**config.mk**
```make
export PLATFORM = ihp-sg13g2
export DESIGN_NAME = mcu_program_loader
export DESIGN_NICKNAME = d
export VERILOG_FILES = /design/src/rtl/mcu_program_loader.sv
export SDC_FILE = /design/constraint.sdc
export NUM_CORES = 1
export LEC_CHECK = 0
export BUFFER_PORTS_ARGS = -buffer_cell sg13g2_buf_2
export CAP_MARGIN = 20
export CORE_MARGIN = 22
export CORE_UTILIZATION = 53
export DETAILED_ROUTE_END_ITERATION = 8
export HOLD_SLACK_MARGIN = 0.1
export PLACE_DENSITY = 0.83
export SYNTH_ARGS = -nofsm -noshare
export SYNTH_HDL_FRONTEND = slang
export SYNTH_SLANG_ARGS = --single-unit
export TNS_END_PERCENT = 1
```
**constraint.sdc**
```tcl
create_clock -name Clk -period 1.5 [get_ports Clk]
set_input_delay 0.225 -clock Clk [delete_from_list [all_inputs] [get_ports Clk]]
set_output_delay 0.225 -clock Clk [all_outputs]
set_load 0.01 [all_outputs]
```
**src/rtl/mcu_program_loader.sv**
```systemverilog
// Byte-stream boot loader: parses SYNC/addr/count/data/checksum frames, writes the
// MCU instruction memory and releases the MCU from reset once the image is verified.
module mcu_program_loader #(
  parameter logic [7:0]  SYNC_BYTE  = 8'hA5,
  parameter int unsigned ADDR_WIDTH = 8
) (
  input  logic                  Clk,
  input  logic                  Reset,
  input  logic                  i_reload,
  input  logic [7:0]            i_data,
  input  logic                  i_valid,
  output logic                  o_ready,
  output logic                  o_imem_we,
  output logic [ADDR_WIDTH-1:0] o_imem_addr,
  output logic [7:0]            o_imem_wdata,
  output logic                  o_mcu_reset,
  output logic [ADDR_WIDTH-1:0] o_mcu_resetPC,
  output logic                  o_busy,
  output logic                  o_done,
  output logic                  o_error
);

  localparam int unsigned CNT_W = 9;

  typedef enum logic [2:0] {
    S_IDLE  = 3'd0,
    S_ADDR  = 3'd1,
    S_COUNT = 3'd2,
    S_DATA  = 3'd3,
    S_CHECK = 3'd4,
    S_RUN   = 3'd5,
    S_ERROR = 3'd6
  } state_t;

  state_t                r_state;
  logic [ADDR_WIDTH-1:0] r_ptr;
  logic [CNT_W-1:0]      r_rem;
  logic [7:0]            r_sum;

  state_t                w_state_nxt;
  logic [ADDR_WIDTH-1:0] w_ptr_nxt;
  logic [CNT_W-1:0]      w_rem_nxt;
  logic [7:0]            w_sum_nxt;
  logic                  w_we_nxt;
  logic [ADDR_WIDTH-1:0] w_addr_nxt;
  logic [7:0]            w_wdata_nxt;
  logic [ADDR_WIDTH-1:0] w_pc_nxt;
  logic                  w_ready_nxt;
  logic                  w_busy_nxt;
  logic                  w_done_nxt;
  logic                  w_error_nxt;
  logic                  w_mcu_reset_nxt;
  logic                  w_xfer;
  logic [7:0]            w_sum_add;

  assign w_xfer    = i_valid && o_ready;
  assign w_sum_add = r_sum + i_data;

  // State and datapath registers
  always_ff @(posedge Clk or negedge Reset) begin
    if (!Reset) begin
      r_state       <= S_IDLE;
      r_ptr         <= '0;
      r_rem         <= '0;
      r_sum         <= '0;
      o_ready       <= 1'b1;
      o_imem_we     <= 1'b0;
      o_imem_addr   <= '0;
      o_imem_wdata  <= '0;
      o_mcu_reset   <= 1'b1;
      o_mcu_resetPC <= '0;
      o_busy        <= 1'b0;
      o_done        <= 1'b0;
      o_error       <= 1'b0;
    end else begin
      r_state       <= w_state_nxt;
      r_ptr         <= w_ptr_nxt;
      r_rem         <= w_rem_nxt;
      r_sum         <= w_sum_nxt;
      o_ready       <= w_ready_nxt;
      o_imem_we     <= w_we_nxt;
      o_imem_addr   <= w_addr_nxt;
      o_imem_wdata  <= w_wdata_nxt;
      o_mcu_reset   <= w_mcu_reset_nxt;
      o_mcu_resetPC <= w_pc_nxt;
      o_busy        <= w_busy_nxt;
      o_done        <= w_done_nxt;
      o_error       <= w_error_nxt;
    end
  end

  // Next-state and next-output logic; reload wins over a simultaneous byte
  always_comb begin
    w_state_nxt = r_state;
    w_ptr_nxt   = r_ptr;
    w_rem_nxt   = r_rem;
    w_sum_nxt   = r_sum;
    w_we_nxt    = 1'b0;
    w_addr_nxt  = o_imem_addr;
    w_wdata_nxt = o_imem_wdata;
    w_pc_nxt    = o_mcu_resetPC;

    if (i_reload) begin
      w_state_nxt = S_IDLE;
    end else if (w_xfer) begin
      case (r_state)
        S_IDLE: begin
          if (i_data == SYNC_BYTE) w_state_nxt = S_ADDR;
        end
        S_ADDR: begin
          w_ptr_nxt   = ADDR_WIDTH'(i_data);
          w_pc_nxt    = ADDR_WIDTH'(i_data);
          w_sum_nxt   = 8'h00;
          w_state_nxt = S_COUNT;
        end
        S_COUNT: begin
          // A zero count encodes a full 256-byte block
          w_rem_nxt   = (i_data == 8'h00) ? CNT_W'(256) : CNT_W'(i_data);
          w_state_nxt = S_DATA;
        end
        S_DATA: begin
          w_we_nxt    = 1'b1;
          w_addr_nxt  = r_ptr;
          w_wdata_nxt = i_data;
          w_ptr_nxt   = r_ptr + ADDR_WIDTH'(1);
          w_sum_nxt   = w_sum_add;
          w_rem_nxt   = r_rem - CNT_W'(1);
          if (r_rem == CNT_W'(1)) w_state_nxt = S_CHECK;
        end
        S_CHECK: begin
          w_state_nxt = (w_sum_add == 8'h00) ? S_RUN : S_ERROR;
        end
        default: begin
          w_state_nxt = r_state;
        end
      endcase
    end

    // Status outputs are a pure function of the state being entered
    w_ready_nxt     = (w_state_nxt != S_RUN) && (w_state_nxt != S_ERROR);
    w_busy_nxt      = (w_state_nxt == S_ADDR) || (w_state_nxt == S_COUNT) ||
                      (w_state_nxt == S_DATA) || (w_state_nxt == S_CHECK);
    w_done_nxt      = (w_state_nxt == S_RUN);
    w_error_nxt     = (w_state_nxt == S_ERROR);
    w_mcu_reset_nxt = (w_state_nxt != S_RUN);
  end

endmodule

```
# Word-level counts from Yosys, hierarchy flattened
# Cells that the tools add are included.
# op_classes
bitwise_logic	1
eq_ne	14
addsub	3
muxes	13
reduce_logical	14
# ops
operator	n
one-hot mux 8 bit (2 select lines)	2
one-hot mux 9 bit (2 select lines)	1
logical NOT 8 bit	2
one-hot mux 3 bit (5 select lines)	1
equality test 3 x 2 -> 1 bit (second input constant)	4
equality test 3 bit (second input constant)	4
two-way mux 3 bit	4
AND reduction 3 bit	4
equality test 9 x 1 -> 1 bit (second input constant)	1
two-way mux 9 bit	1
subtractor 9 x 1 -> 9 bit (second input constant)	1
adder 8 x 1 -> 8 bit (second input constant)	1
adder 8 bit	1
equality test 8 bit (second input constant)	1
equality test 3 x 1 -> 1 bit (second input constant)	2
!= test 3 bit (second input constant)	2
nonzero test 2 bit	2
logical NOT 3 bit	1
logical OR 1 bit	3
two-way mux 1 bit	3
logical AND 1 bit	2
two-way mux 2 bit	1
inverter 1 bit	1
# word_totals
elab_cells	58
output_inout_bits	30
in_bits	12
register_bits	58

# Logic depth before layout (Yosys ltp)
# Gate-level depths: netlist of run 1.
# logic_depth
depth_word	10
depth_mapped	11
mapped_depth_nobuf	10

# Worst setup path before layout of run 1
# Ideal clock, no wire load.
# synth_path
path_type	input -> register
startpoint	input i_data[0]
endpoint	register o_ready
setup_ps	129
path_buffers	1
stages	10
required_ps	1371
path_slack_ps	-138
t_arrival_ps	1509
cell_sequence	buf_8 -> a22oi_1 -> o21ai_1 -> nand2_2 -> a221oi_1 -> or4_1 -> nand4_1 -> a21oi_2 -> nand2b_2 -> a21oi_2
# synth_between
elab_chain_cells	8
elab_cells_between_ends	11
cone_classes	1 x add/sub; 3 x eq/ne; 5 x mux; 2 x reduce/logical
# synth_rtl
item	line_no	source
start, declared	10	input logic [7:0] i_data,
adder 8 bit	57	assign w_sum_add = r_sum + i_data;
logical NOT 8 bit	131	w_state_nxt = (w_sum_add == 8'h00) ? S_RUN : S_ERROR;
two-way mux 2 bit	131	
one-hot mux 3 bit (5 select lines) (*)	106	case (r_state)
two-way mux 3 bit (*)	105	end else if (w_xfer) begin
two-way mux 3 bit (*)	103	if (i_reload) begin
named net w_state_nxt[1]	40	state_t w_state_nxt;
!= test 3 bit	140	w_ready_nxt = (w_state_nxt != S_RUN) && (w_state_nxt != S_ERROR);
logical AND 1 bit (*)	140	
end signal, assigned	80	o_ready <= w_ready_nxt;
end, declared	12	output logic o_ready,
# The timed path passes the listed nets; every way through them passes the cells marked *.
# A chain may end at the register's enable or synchronous reset.

# Worst setup path in the final report of run 1
# layout_path
startpoint	register r_sum[1]
endpoint	register r_sum[2]
# layout_between
elab_chain_cells	2
# layout_rtl
item	line_no	source
start, declared	38	logic [7:0] r_sum;
start signal, assigned	79	r_sum <= w_sum_nxt;
adder 8 bit	57	
one-hot mux 8 bit (2 select lines)	106	
# No other way between the ends.

==> results of run 1 <==
==> worst max-delay path by stage <==
stage | end | slack [ps] | cells past startpoint
6_report | r_sum[2]$_DFFE_PN0P_ | -110 | 17
5_1_grt | r_sum[2]$_DFFE_PN0P_ | -220 | 17
4_1_cts | o_ready$_DFF_PN1_ | -70 | 11
3_5_place_dp | o_done$_DFF_PN0_ | -190 | 10
3_3_place_gp | o_ready$_DFF_PN1_ | -120 | 10
2_1_floorplan | o_ready$_DFF_PN1_ | -110 | 10
==> metrics by stage <==
stage / TNS (ps) / utilization / cells / hold slack [ps] / total power [uW]
detailed placement: -1110 / 0.612 / 445 / 276 / 2940
global placement: -661 / 0.612 / 445 / 273 / 2910
global route: -1720 / 0.664 / 481 / 107 / 4370
CTS: -292 / 0.662 / 480 / 110 / 4220
finish: -591 / 0.664 / 481 / 114 / 4210
floorplan: -427 / - / 355 / 271 / 2730
==> layout by cell type, fill, tap and decap left out, types with 2 or more instances in the layout <==
master    instances
inv_1            31
xor2_1            4
buf_1            72
or2_1             6
mux2_2            2
a21oi_2           5
nand2_2           2
dfrbpq_1         57
nand4_1           4
a221oi_1          4
a21o_1            7
a22oi_1          18
nor3_1           11
nand3_1           5
and2_1           10
o21ai_1          36
nor2_2            4
mux2_1           23
xnor2_1          10
a21oi_1          20
nand3b_1          2
buf_2            52
nand2_1          27
buf_8            17
nor2_1           29
nand2b_1          7
nor2b_1           3
or4_1             2
nor4_1            4
==> repair_timing <==
action	CTS	global route
pin swaps	9	9
setup buffers	12	2
resized for setup	5	4
endpoints found under the setup margin	8	12
==> metal layers <==
metal   track usage  vias up  part of all wire
Metal4      0.00530        2             0.082
Metal1            -     1517                 -
Metal2        0.205     1365              0.52
Metal3        0.109      146              0.40
Metal5            0        -          0.000084
==> report_power, final <==
part / internal [uW] / total [uW] / switching, uW
clock: 813 / 1260 / 450
sequential: 2350 / 2440 / 93.4
combinational: 232 / 508 / 276
total: 3390 / 4210 / 819
==> registers in the layout, summed over array words and instances (netlist names), 3 cells and up <==
signal         count
r_ptr              8
r_sum              8
o_imem_addr        8
r_rem              9
o_mcu_resetPC      8
r_state            3
o_imem_wdata       8
==> synthesized netlist by cell type (3+ instances only) <==
master / number
dfrbpq_1: 58
a221oi_1: 4
nor2b_1: 3
a21oi_1: 22
nand2b_1: 7
mux2_1: 23
a21o_1: 7
o21ai_1: 36
nor2_1: 32
a21oi_2: 3
nand3_1: 5
or2_1: 6
nand2_1: 27
xnor2_1: 10
xor2_1: 4
buf_1: 16
nor4_1: 4
nor3_1: 12
inv_1: 25
nand4_1: 4
and2_1: 10
a22oi_1: 18
buf_2: 4
==> cell families after synthesis <==
family / Yosys count / share of synthesized area
AND/OR/NAND/NOR: 120 / 0.178
AO/OA/AOI/OAI: 90 / 0.157
flip-flops: 58 / 0.489
buffers and inverters: 48 / 0.0628
multiplexers: 25 / 0.0787
XOR/XNOR: 14 / 0.0350
==> cell type report <==
class | count | area [sq um]
fill | 524 | 3570
sequential | 58 | 2840
multi-input combinational | 249 | 2630
timing repair buffer | 125 | 1020
clock buffer | 17 | 392
inverter | 26 | 143
clock inverter | 6 | 32.7
==> flow_summary.yaml, run 1 <==
floorplanning:
  io_pins: 42
  die-area_sq_mm: 0.0221
  rows: 27
  die_w_um: 149
  die_y_um: 149
  start_util: 0.547
  nWellTaps: 0
  design.core.area_sq_mm: 0.0106
yosys:
  yosysWarnings: 1
  syn_nets: 367
  synth_top_area_frac: 0.489
  ys_ff_latch: 58
  synthCells: 355
  synth_ff_type: "dfrbpq_1"
  ys_seq_area_frac: 0.489
  avgSynthCellArea_sq_um: 16.4
  synth.top_cells.by_area: "dfrbpq_1, mux2_1, o21ai_1"
  synth_top_area_cell: "dfrbpq_1"
  netlist_area_sq_mm: 0.00581
  synth_cell_type_count: 34
hold_path:
  hold_path.class: "primary input to async pin"
global_routing:
  antenna_found_initial: 0
  grt_pass1_wl_mm: 19.0
  grt_max_degree: 17
  grt_pass1_vias: 2998
  grt_overflow_total: 0
  grt_util_all_layers: 0.0769
placed_design:
  portBuffers: 41
  dpl_cell_area_sq_mm: 0.00651
  hpwlAfterDp_mm: 8.86
  place.gp.congestion: 0.483
  dp_slack_ps: -189
layout:
  drive_above_1_share: 0.181
  design_area_sq_mm: 0.00706
  antenna_cells: 0
  areaGrowthSynthToFinish_pct: 21.5
  final_nets: 489
worst_setup_path:
  r2r-start: "r_sum[1]$_DFFE_PN0P_"
  crit_family: "buffers and inverters"
  crit_arrival_ps: 1820
  path_cells: "a22oi_1, buf_1, buf_1, buf_1, buf_1, buf_1, buf_1, buf_1, buf_1, buf_1, buf_2, nor2_2, xnor2_1, nor3_2, a21o_1, a22oi_1, inv_1"
  reg2reg_to: "r_sum[2]$_DFFE_PN0P_"
  worstPathMaxFanout: 4
  start_kind: "register"
  r2r_slack_ps: -110
  critical_path.max_stage_delay_ps: 190
  worst_r2r_path_depth: 17
  setup.worst_path.start: "r_sum[1]$_DFFE_PN0P_"
  crit_top_cell: "buf_1"
  critPathCaptureType: "register"
  crit_type: "register to register"
  crit_slowest_cell: "dfrbpq_2"
  cp_num_buf_inv: 11
  worstPathRequired_ps: 1720
route:
  wl_metal4_um: 974
  drt-vias-per-instance: 6.30
  drt-total-wl_mm: 11.9
  drc_errors: 0
  final_antenna_net_count: 0
  metal2Wirelength_mm: 6.19
  wl_per_cell_um: 24.7
  first_pass_iters: 4
  drt_iter0_drc: 225
  metal3_length_mm: 4.71
  num_vias: 3030
clocking:
  clkTransAtPathRegs_ps: 30
  htree_levels: 4
  clkLatencyLatePin_ps: 330
  clkSinkCount: 58
  cts.path.max_buffers: 2
  cts_tree: "built"
  cts_root_buf: "buf_4"
  hold_buffers: 0
  cts_made_buffers: 17
sta:
  final-setup-viol-count: 9
  clock_skew_ps: 8.29
  hold_violations: 0
  drv_slew: 0
  min_period_over_period: 1.07
  rsz0062_at_grt: "yes"
  worst_slack_ps: -107
  tightest_slew_ps: 296
  relSlewSlack: 0.882
  timing.fmax_mhz: 622
  finalCriticalPeriod_ps: 1610
  drv_fanout: 1
job:
  maxCapViolCount: 0
run_status:
  outcome: "finished, violations left"
  violations: "max-fanout violations, negative setup slack"
power:
  ir_worst_vdd_mv: 9.66
  p_per_area_mw_per_mm2: 596
  power_leakage_uw: 0.264
(Power assumes the default switching activity.)
==> inputs of run 2 (changes only) <==
--- a/config.mk
+++ b/config.mk
@@ -12,6 +12,7 @@
 export DETAILED_ROUTE_END_ITERATION = 8
 export HOLD_SLACK_MARGIN = 0.1
 export PLACE_DENSITY = 0.83
+export RECOVER_POWER = 25
 export SYNTH_ARGS = -nofsm -noshare
 export SYNTH_HDL_FRONTEND = slang
 export SYNTH_SLANG_ARGS = --single-unit
==> flow_summary.yaml, run 2 (synthesis results as in run 1) <==
run_status:
  outcome: "finished, violations left"
  violations: "max-fanout violations, negative setup slack"
worst_setup_path:
  critPathCaptureType: "register"
  setup.worst_path.start: "r_sum[1]$_DFFE_PN0P_"
  reg2reg_to: "r_sum[2]$_DFFE_PN0P_"
  crit_arrival_ps: 1820
  worst_r2r_path_depth: 17
  critPathCapture: "r_sum[2]$_DFFE_PN0P_"
  r2r_slack_ps: -100
  r2r-start: "r_sum[1]$_DFFE_PN0P_"
  worstPathRequired_ps: 1720
  worstPathMaxFanout: 4
  crit_type: "register to register"
  start_kind: "register"
job:
  maxCapViolCount: 0
clocking:
  cts_root_buf: "buf_4"
  clkSinkCount: 58
  cts.path.max_buffers: 2
  clkTransAtPathRegs_ps: 30
  cts_made_buffers: 17
  clkLatencyLatePin_ps: 330
  htree_levels: 4
  cts_tree: "built"
layout:
  final_cells: 481
  layout.area.seq_sq_mm: 0.00284
  top_register: "r_rem"
  fillers: 527
  areaGrowthSynthToFinish_pct: 21.4
  layout_common_cells: "buf_1, dfrbpq_1, buf_2"
  multi_input_area_sq_mm: 0.00263
  largest_reg_flops: 9
  final_util: 0.664
  antenna_cells: 0
  layout_commonest_cell: "buf_1"
  final_nets: 489
  drive_above_1_share: 0.175
placed_design:
  dp.cells: 445
  place.gp.congestion: 0.483
  dp_slack_ps: -189
  hpwlAfterDp_mm: 8.86
  portBuffers: 41
floorplanning:
  rows: 27
  nWellTaps: 0
  start_util: 0.547
  die-area_sq_mm: 0.0221
  io_pins: 42
  die_w_um: 149
  design.core.area_sq_mm: 0.0106
  die_y_um: 149
route:
  wl_metal4_um: 859
  final_antenna_net_count: 0
  num_vias: 3058
  drt_iter0_drc: 172
  drt-total-wl_mm: 11.9
  wl_per_cell_um: 24.7
  metal2Wirelength_mm: 6.28
  drc_errors: 0
  metal3_length_mm: 4.72
  first_pass_iters: 4
  drt-vias-per-instance: 6.36
sta:
  worst_slack_ps: -100
  drv_slew: 0
  hold_violations: 0
  drv_fanout: 1
  fin_setup_tns_ps: -524
  tightest_slew_ps: 290
  final-setup-viol-count: 9
  timing.fmax_mhz: 625
  relSlewSlack: 0.884
  finalCriticalPeriod_ps: 1600
  rsz0062_at_grt: "yes"
  clock_skew_ps: 7.57
  min_period_over_period: 1.07
power:
  power_leakage_uw: 0.264
  p_per_area_mw_per_mm2: 597
  ir_worst_vdd_mv: 9.67
global_routing:
  grtUsagemetal3: 0.109
  use_metal4: 0.00530
  grt_pass1_wl_mm: 19.0
  grt_pass1_vias: 2998
  use_metal2: 0.205
  grt-busiest-layer: "Metal2"
  grt_max_degree: 17
  grt_overflow_total: 0
  grt_util_all_layers: 0.0769
  antenna_found_initial: 0
hold_path:
  hold_depth: 3
  hold_path.class: "primary input to register"
run 2: changes by cell type in the layout (fill, tap and decap cells not counted):
cell / previous run / this run
buf_1: 72 / 75
buf_2: 52 / 49
run 2: worst min-delay path by stage:
| stage | to | slack (ps) | from |
|---|---|---|---|
| 2_1_floorplan | r_ptr[3]$_DFFE_PN0P_ | 270 | r_ptr[3]$_DFFE_PN0P_ |
| 4_1_cts | r_rem[7]$_DFFE_PN0P_ | 110 | Reset |
| 3_3_place_gp | o_imem_wdata[3]$_DFFE_PN0P_ | 270 | o_imem_wdata[3]$_DFFE_PN0P_ |
| 6_report | r_ptr[6]$_DFFE_PN0P_ | 150 | i_data[6] |
| 5_1_grt | r_ptr[6]$_DFFE_PN0P_ | 150 | i_data[6] |
| 3_5_place_dp | o_imem_addr[4]$_DFFE_PN0P_ | 280 | o_imem_addr[4]$_DFFE_PN0P_ |
run 2: layout make-up:
class                           instances  area share
Multi-Input combinational cell        249       0.373
Timing Repair Buffer                  125       0.143
Inverter                               26      0.0203
Clock inverter                          6     0.00463
Clock buffer                           17      0.0555
Sequential cell                        58       0.403
run 2: per-stage QoR:
step           hold slack, ps  power (uW)  instance area, sq um
2_1_floorplan             271        2730                  5810
3_3_place_gp              273        2910                  6510
3_5_place_dp              276        2940                  6510
4_1_cts                   110        4220                  7040
5_1_grt                   155        4370                  7060
6_report                  152        4210                  7060
run 2: metal layers:
metal,vias to the layer above,part of all wire
Metal3,147,0.40
Metal5,-,0.0020
Metal4,4,0.072
Metal2,1383,0.53
Metal1,1524,-
run 2: worst max-delay path, cell delays in order, from the launching register on:
cell,delay [ps]
dfrbpq_2,200
a22oi_1,90
buf_1,80
buf_1,60
buf_1,60
buf_1,70
buf_1,70
buf_1,60
buf_1,60
buf_1,70
buf_1,70
buf_2,70
nor2_2,60
xnor2_1,140
nor3_2,70
a21o_1,110
a22oi_1,90
inv_1,50
run 2: where the power goes:
group	switching, uW	internal (uW)
sequential	94.1	2350
combinational	276	231
clock	450	813
total	819	3390
run 2: what timing repair did:
action	in CTS	in global routing
gates resized for setup	5	4
setup buffers	12	2
setup endpoints to repair	8	12
pin swaps	9	9
hold buffers	0	0
==> inputs of run 3 (changes only) <==
--- a/config.mk
+++ b/config.mk
@@ -7,8 +7,10 @@
 export LEC_CHECK = 0
 export BUFFER_PORTS_ARGS = -buffer_cell sg13g2_buf_2
 export CAP_MARGIN = 20
+export CELL_PAD_IN_SITES_DETAIL_PLACEMENT = 1
+export CELL_PAD_IN_SITES_GLOBAL_PLACEMENT = 1
 export CORE_MARGIN = 22
-export CORE_UTILIZATION = 53
+export CORE_UTILIZATION = 42
 export DETAILED_ROUTE_END_ITERATION = 8
 export HOLD_SLACK_MARGIN = 0.1
 export PLACE_DENSITY = 0.83
==> flow_summary.yaml, run 3 (synthesis results as in run 1) <==
run_status:
  outcome: "finished, violations left"
  violations: "max-fanout violations, negative setup slack"
route:
  wl_metal4_um: 436
  wl_per_cell_um: 26.8
  metal2Wirelength_mm: 6.99
  drt-total-wl_mm: 12.6
  drt_iter0_drc: 116
  drt-vias-per-instance: 6.14
  metal3_length_mm: 5.17
  num_vias: 2892
  final_antenna_net_count: 0
  drc_errors: 0
  first_pass_iters: 4
worst_setup_path:
  path_cells: "a22oi_1, o21ai_1, buf_2, nand2_2, a221oi_1, buf_2, o21ai_1, nand4_1, buf_2, a21oi_2, nand2b_2, a21oi_2"
  worstPathRequired_ps: 1710
  start_kind: "register"
  r2r_slack_ps: -100
  crit_top_cell: "buf_2"
  crit_slowest_cell: "a221oi_1"
  worstPathMaxFanout: 4
  critical_path.max_stage_delay_ps: 230
  critPathCaptureType: "register"
  r2r-start: "r_sum[1]$_DFFE_PN0P_"
  reg2reg_to: "o_ready$_DFF_PN1_"
  worst_r2r_path_depth: 12
  setup.worst_path.start: "r_sum[1]$_DFFE_PN0P_"
  crit_arrival_ps: 1810
  critPathCapture: "o_ready$_DFF_PN1_"
  crit_type: "register to register"
power:
  combPwrFrac: 0.120
  power_switching_uw: 821
  p_per_area_mw_per_mm2: 604
  ir_worst_vdd_mv: 8.06
  cell_internal_pwr_uw: 3390
  power_frac_seq: 0.579
  power_leakage_uw: 0.384
  clockPowerShare: 0.301
  swShare: 0.195
global_routing:
  grt_max_degree: 17
  grt_util_all_layers: 0.0675
  grt_overflow_total: 0
  antenna_found_initial: 0
  grt_pass1_wl_mm: 19.9
  grt_pass1_vias: 2995
sta:
  drv_fanout: 1
  finalCriticalPeriod_ps: 1600
  clock_skew_ps: 4.35
  relSlewSlack: 0.900
  final-setup-viol-count: 7
  tightest_slew_ps: 251
  drv_slew: 0
  rsz0062_at_grt: "yes"
  hold_violations: 0
  timing.fmax_mhz: 627
  min_period_over_period: 1.06
  worst_slack_ps: -95.9
floorplanning:
  die_w_um: 162
  nWellTaps: 0
  design.core.area_sq_mm: 0.0133
  io_pins: 42
  die-area_sq_mm: 0.0261
  rows: 30
  die_y_um: 162
  start_util: 0.438
layout:
  areaGrowthSynthToFinish_pct: 19.7
  final_util: 0.524
  drive_above_1_share: 0.170
  layout_common_cells: "buf_1, dfrbpq_1, buf_2"
  largest_reg_flops: 9
  multi_input_area_sq_mm: 0.00262
  final_cells: 471
  antenna_cells: 0
  top_register: "r_rem"
  fillers: 928
  final_nets: 479
  layout_commonest_cell: "buf_1"
  layout.area.seq_sq_mm: 0.00284
clocking:
  clkTransAtPathRegs_ps: 30
  cts.path.max_buffers: 2
  cts_made_buffers: 17
  cts_root_buf: "buf_4"
  hold_buffers: 0
  cts_tree: "built"
  clkLatencyLatePin_ps: 330
  htree_levels: 4
  clkSinkCount: 58
placed_design:
  hpwlAfterDp_mm: 9.87
  portBuffers: 41
  dp.cells: 444
  place.gp.congestion: 0.518
job:
  maxCapViolCount: 0
hold_path:
  hold_path.class: "primary input to register"
## run 3: changes by cell type in the layout (fill, tap and decap cells not counted)
cell,delta
buf_1,-9
a21oi_1,+1
a21oi_2,-1
buf_2,-1
buf_4,+1
buf_8,-1
nor2_1,+1
nor2_2,-1
nor3_1,+1
nor3_2,-1
## run 3: worst min path at each step
stage,start,slack (ps),cells past startpoint,end
final,i_reload,180,4,r_state[1]$_DFF_PN0_
after floorplan,r_ptr[3]$_DFFE_PN0P_,270,2,r_ptr[3]$_DFFE_PN0P_
after global routing,Reset,180,1,o_imem_addr[7]$_DFFE_PN0P_
after detailed placement,o_imem_wdata[3]$_DFFE_PN0P_,280,2,o_imem_wdata[3]$_DFFE_PN0P_
after global placement,o_imem_addr[4]$_DFFE_PN0P_,270,2,o_imem_addr[4]$_DFFE_PN0P_
after CTS,Reset,120,1,o_imem_addr[7]$_DFFE_PN0P_
## run 3: cell type report
cell class / count / share of cell area
Clock buffer: 17 / 0.0563
Clock inverter: 6 / 0.00469
Inverter: 26 / 0.0206
Sequential cell: 58 / 0.409
Multi-Input combinational cell: 249 / 0.376
Timing Repair Buffer: 115 / 0.134
## run 3: critical path: cells and delay by family, from the launching register on
family,cells,cell delay (ps)
compound gates,6,660
flops,1,190
buf+inv,3,360
simple gates,3,260
## run 3: power groups by stage
stage / clock (uW) / combinational [uW] / sequential, uW
floorplan: 0 / 271 / 2460
global placement: 0 / 471 / 2450
detailed placement: 0 / 496 / 2450
CTS: 1300 / 508 / 2440
global route: 1360 / 561 / 2450
finish: 1270 / 504 / 2440
## run 3: per-layer routing
| layer | vias up | part of all wire | global-route usage |
|---|---|---|---|
| Metal4 | 3 | 0.035 | 0.00158 |
| Metal1 | 1504 | - | - |
| Metal2 | 1309 | 0.55 | 0.175 |
| Metal5 | - | 0.0017 | 0 |
| Metal3 | 76 | 0.41 | 0.102 |
## run 3: what timing repair did
item                       in CTS  in global routing
pin swaps                       5                  6
setup buffers                   4                  2
gates resized for setup         3                  2
setup endpoints to repair      10                 11
## run 3: stage by stage
step | setup TNS, ps | instance area [sq um] | total power (uW) | setup WS, ps | hold WS, ps
global placement | -1070 | 6490 | 2920 | -166 | 274
finish | -472 | 6960 | 4210 | -95.9 | 177
floorplan | -427 | 5810 | 2730 | -105 | 271
global route | -1190 | 6960 | 4370 | -195 | 182
CTS | -371 | 6950 | 4240 | -75.8 | 116
detailed placement | -1930 | 6490 | 2950 | -254 | 282
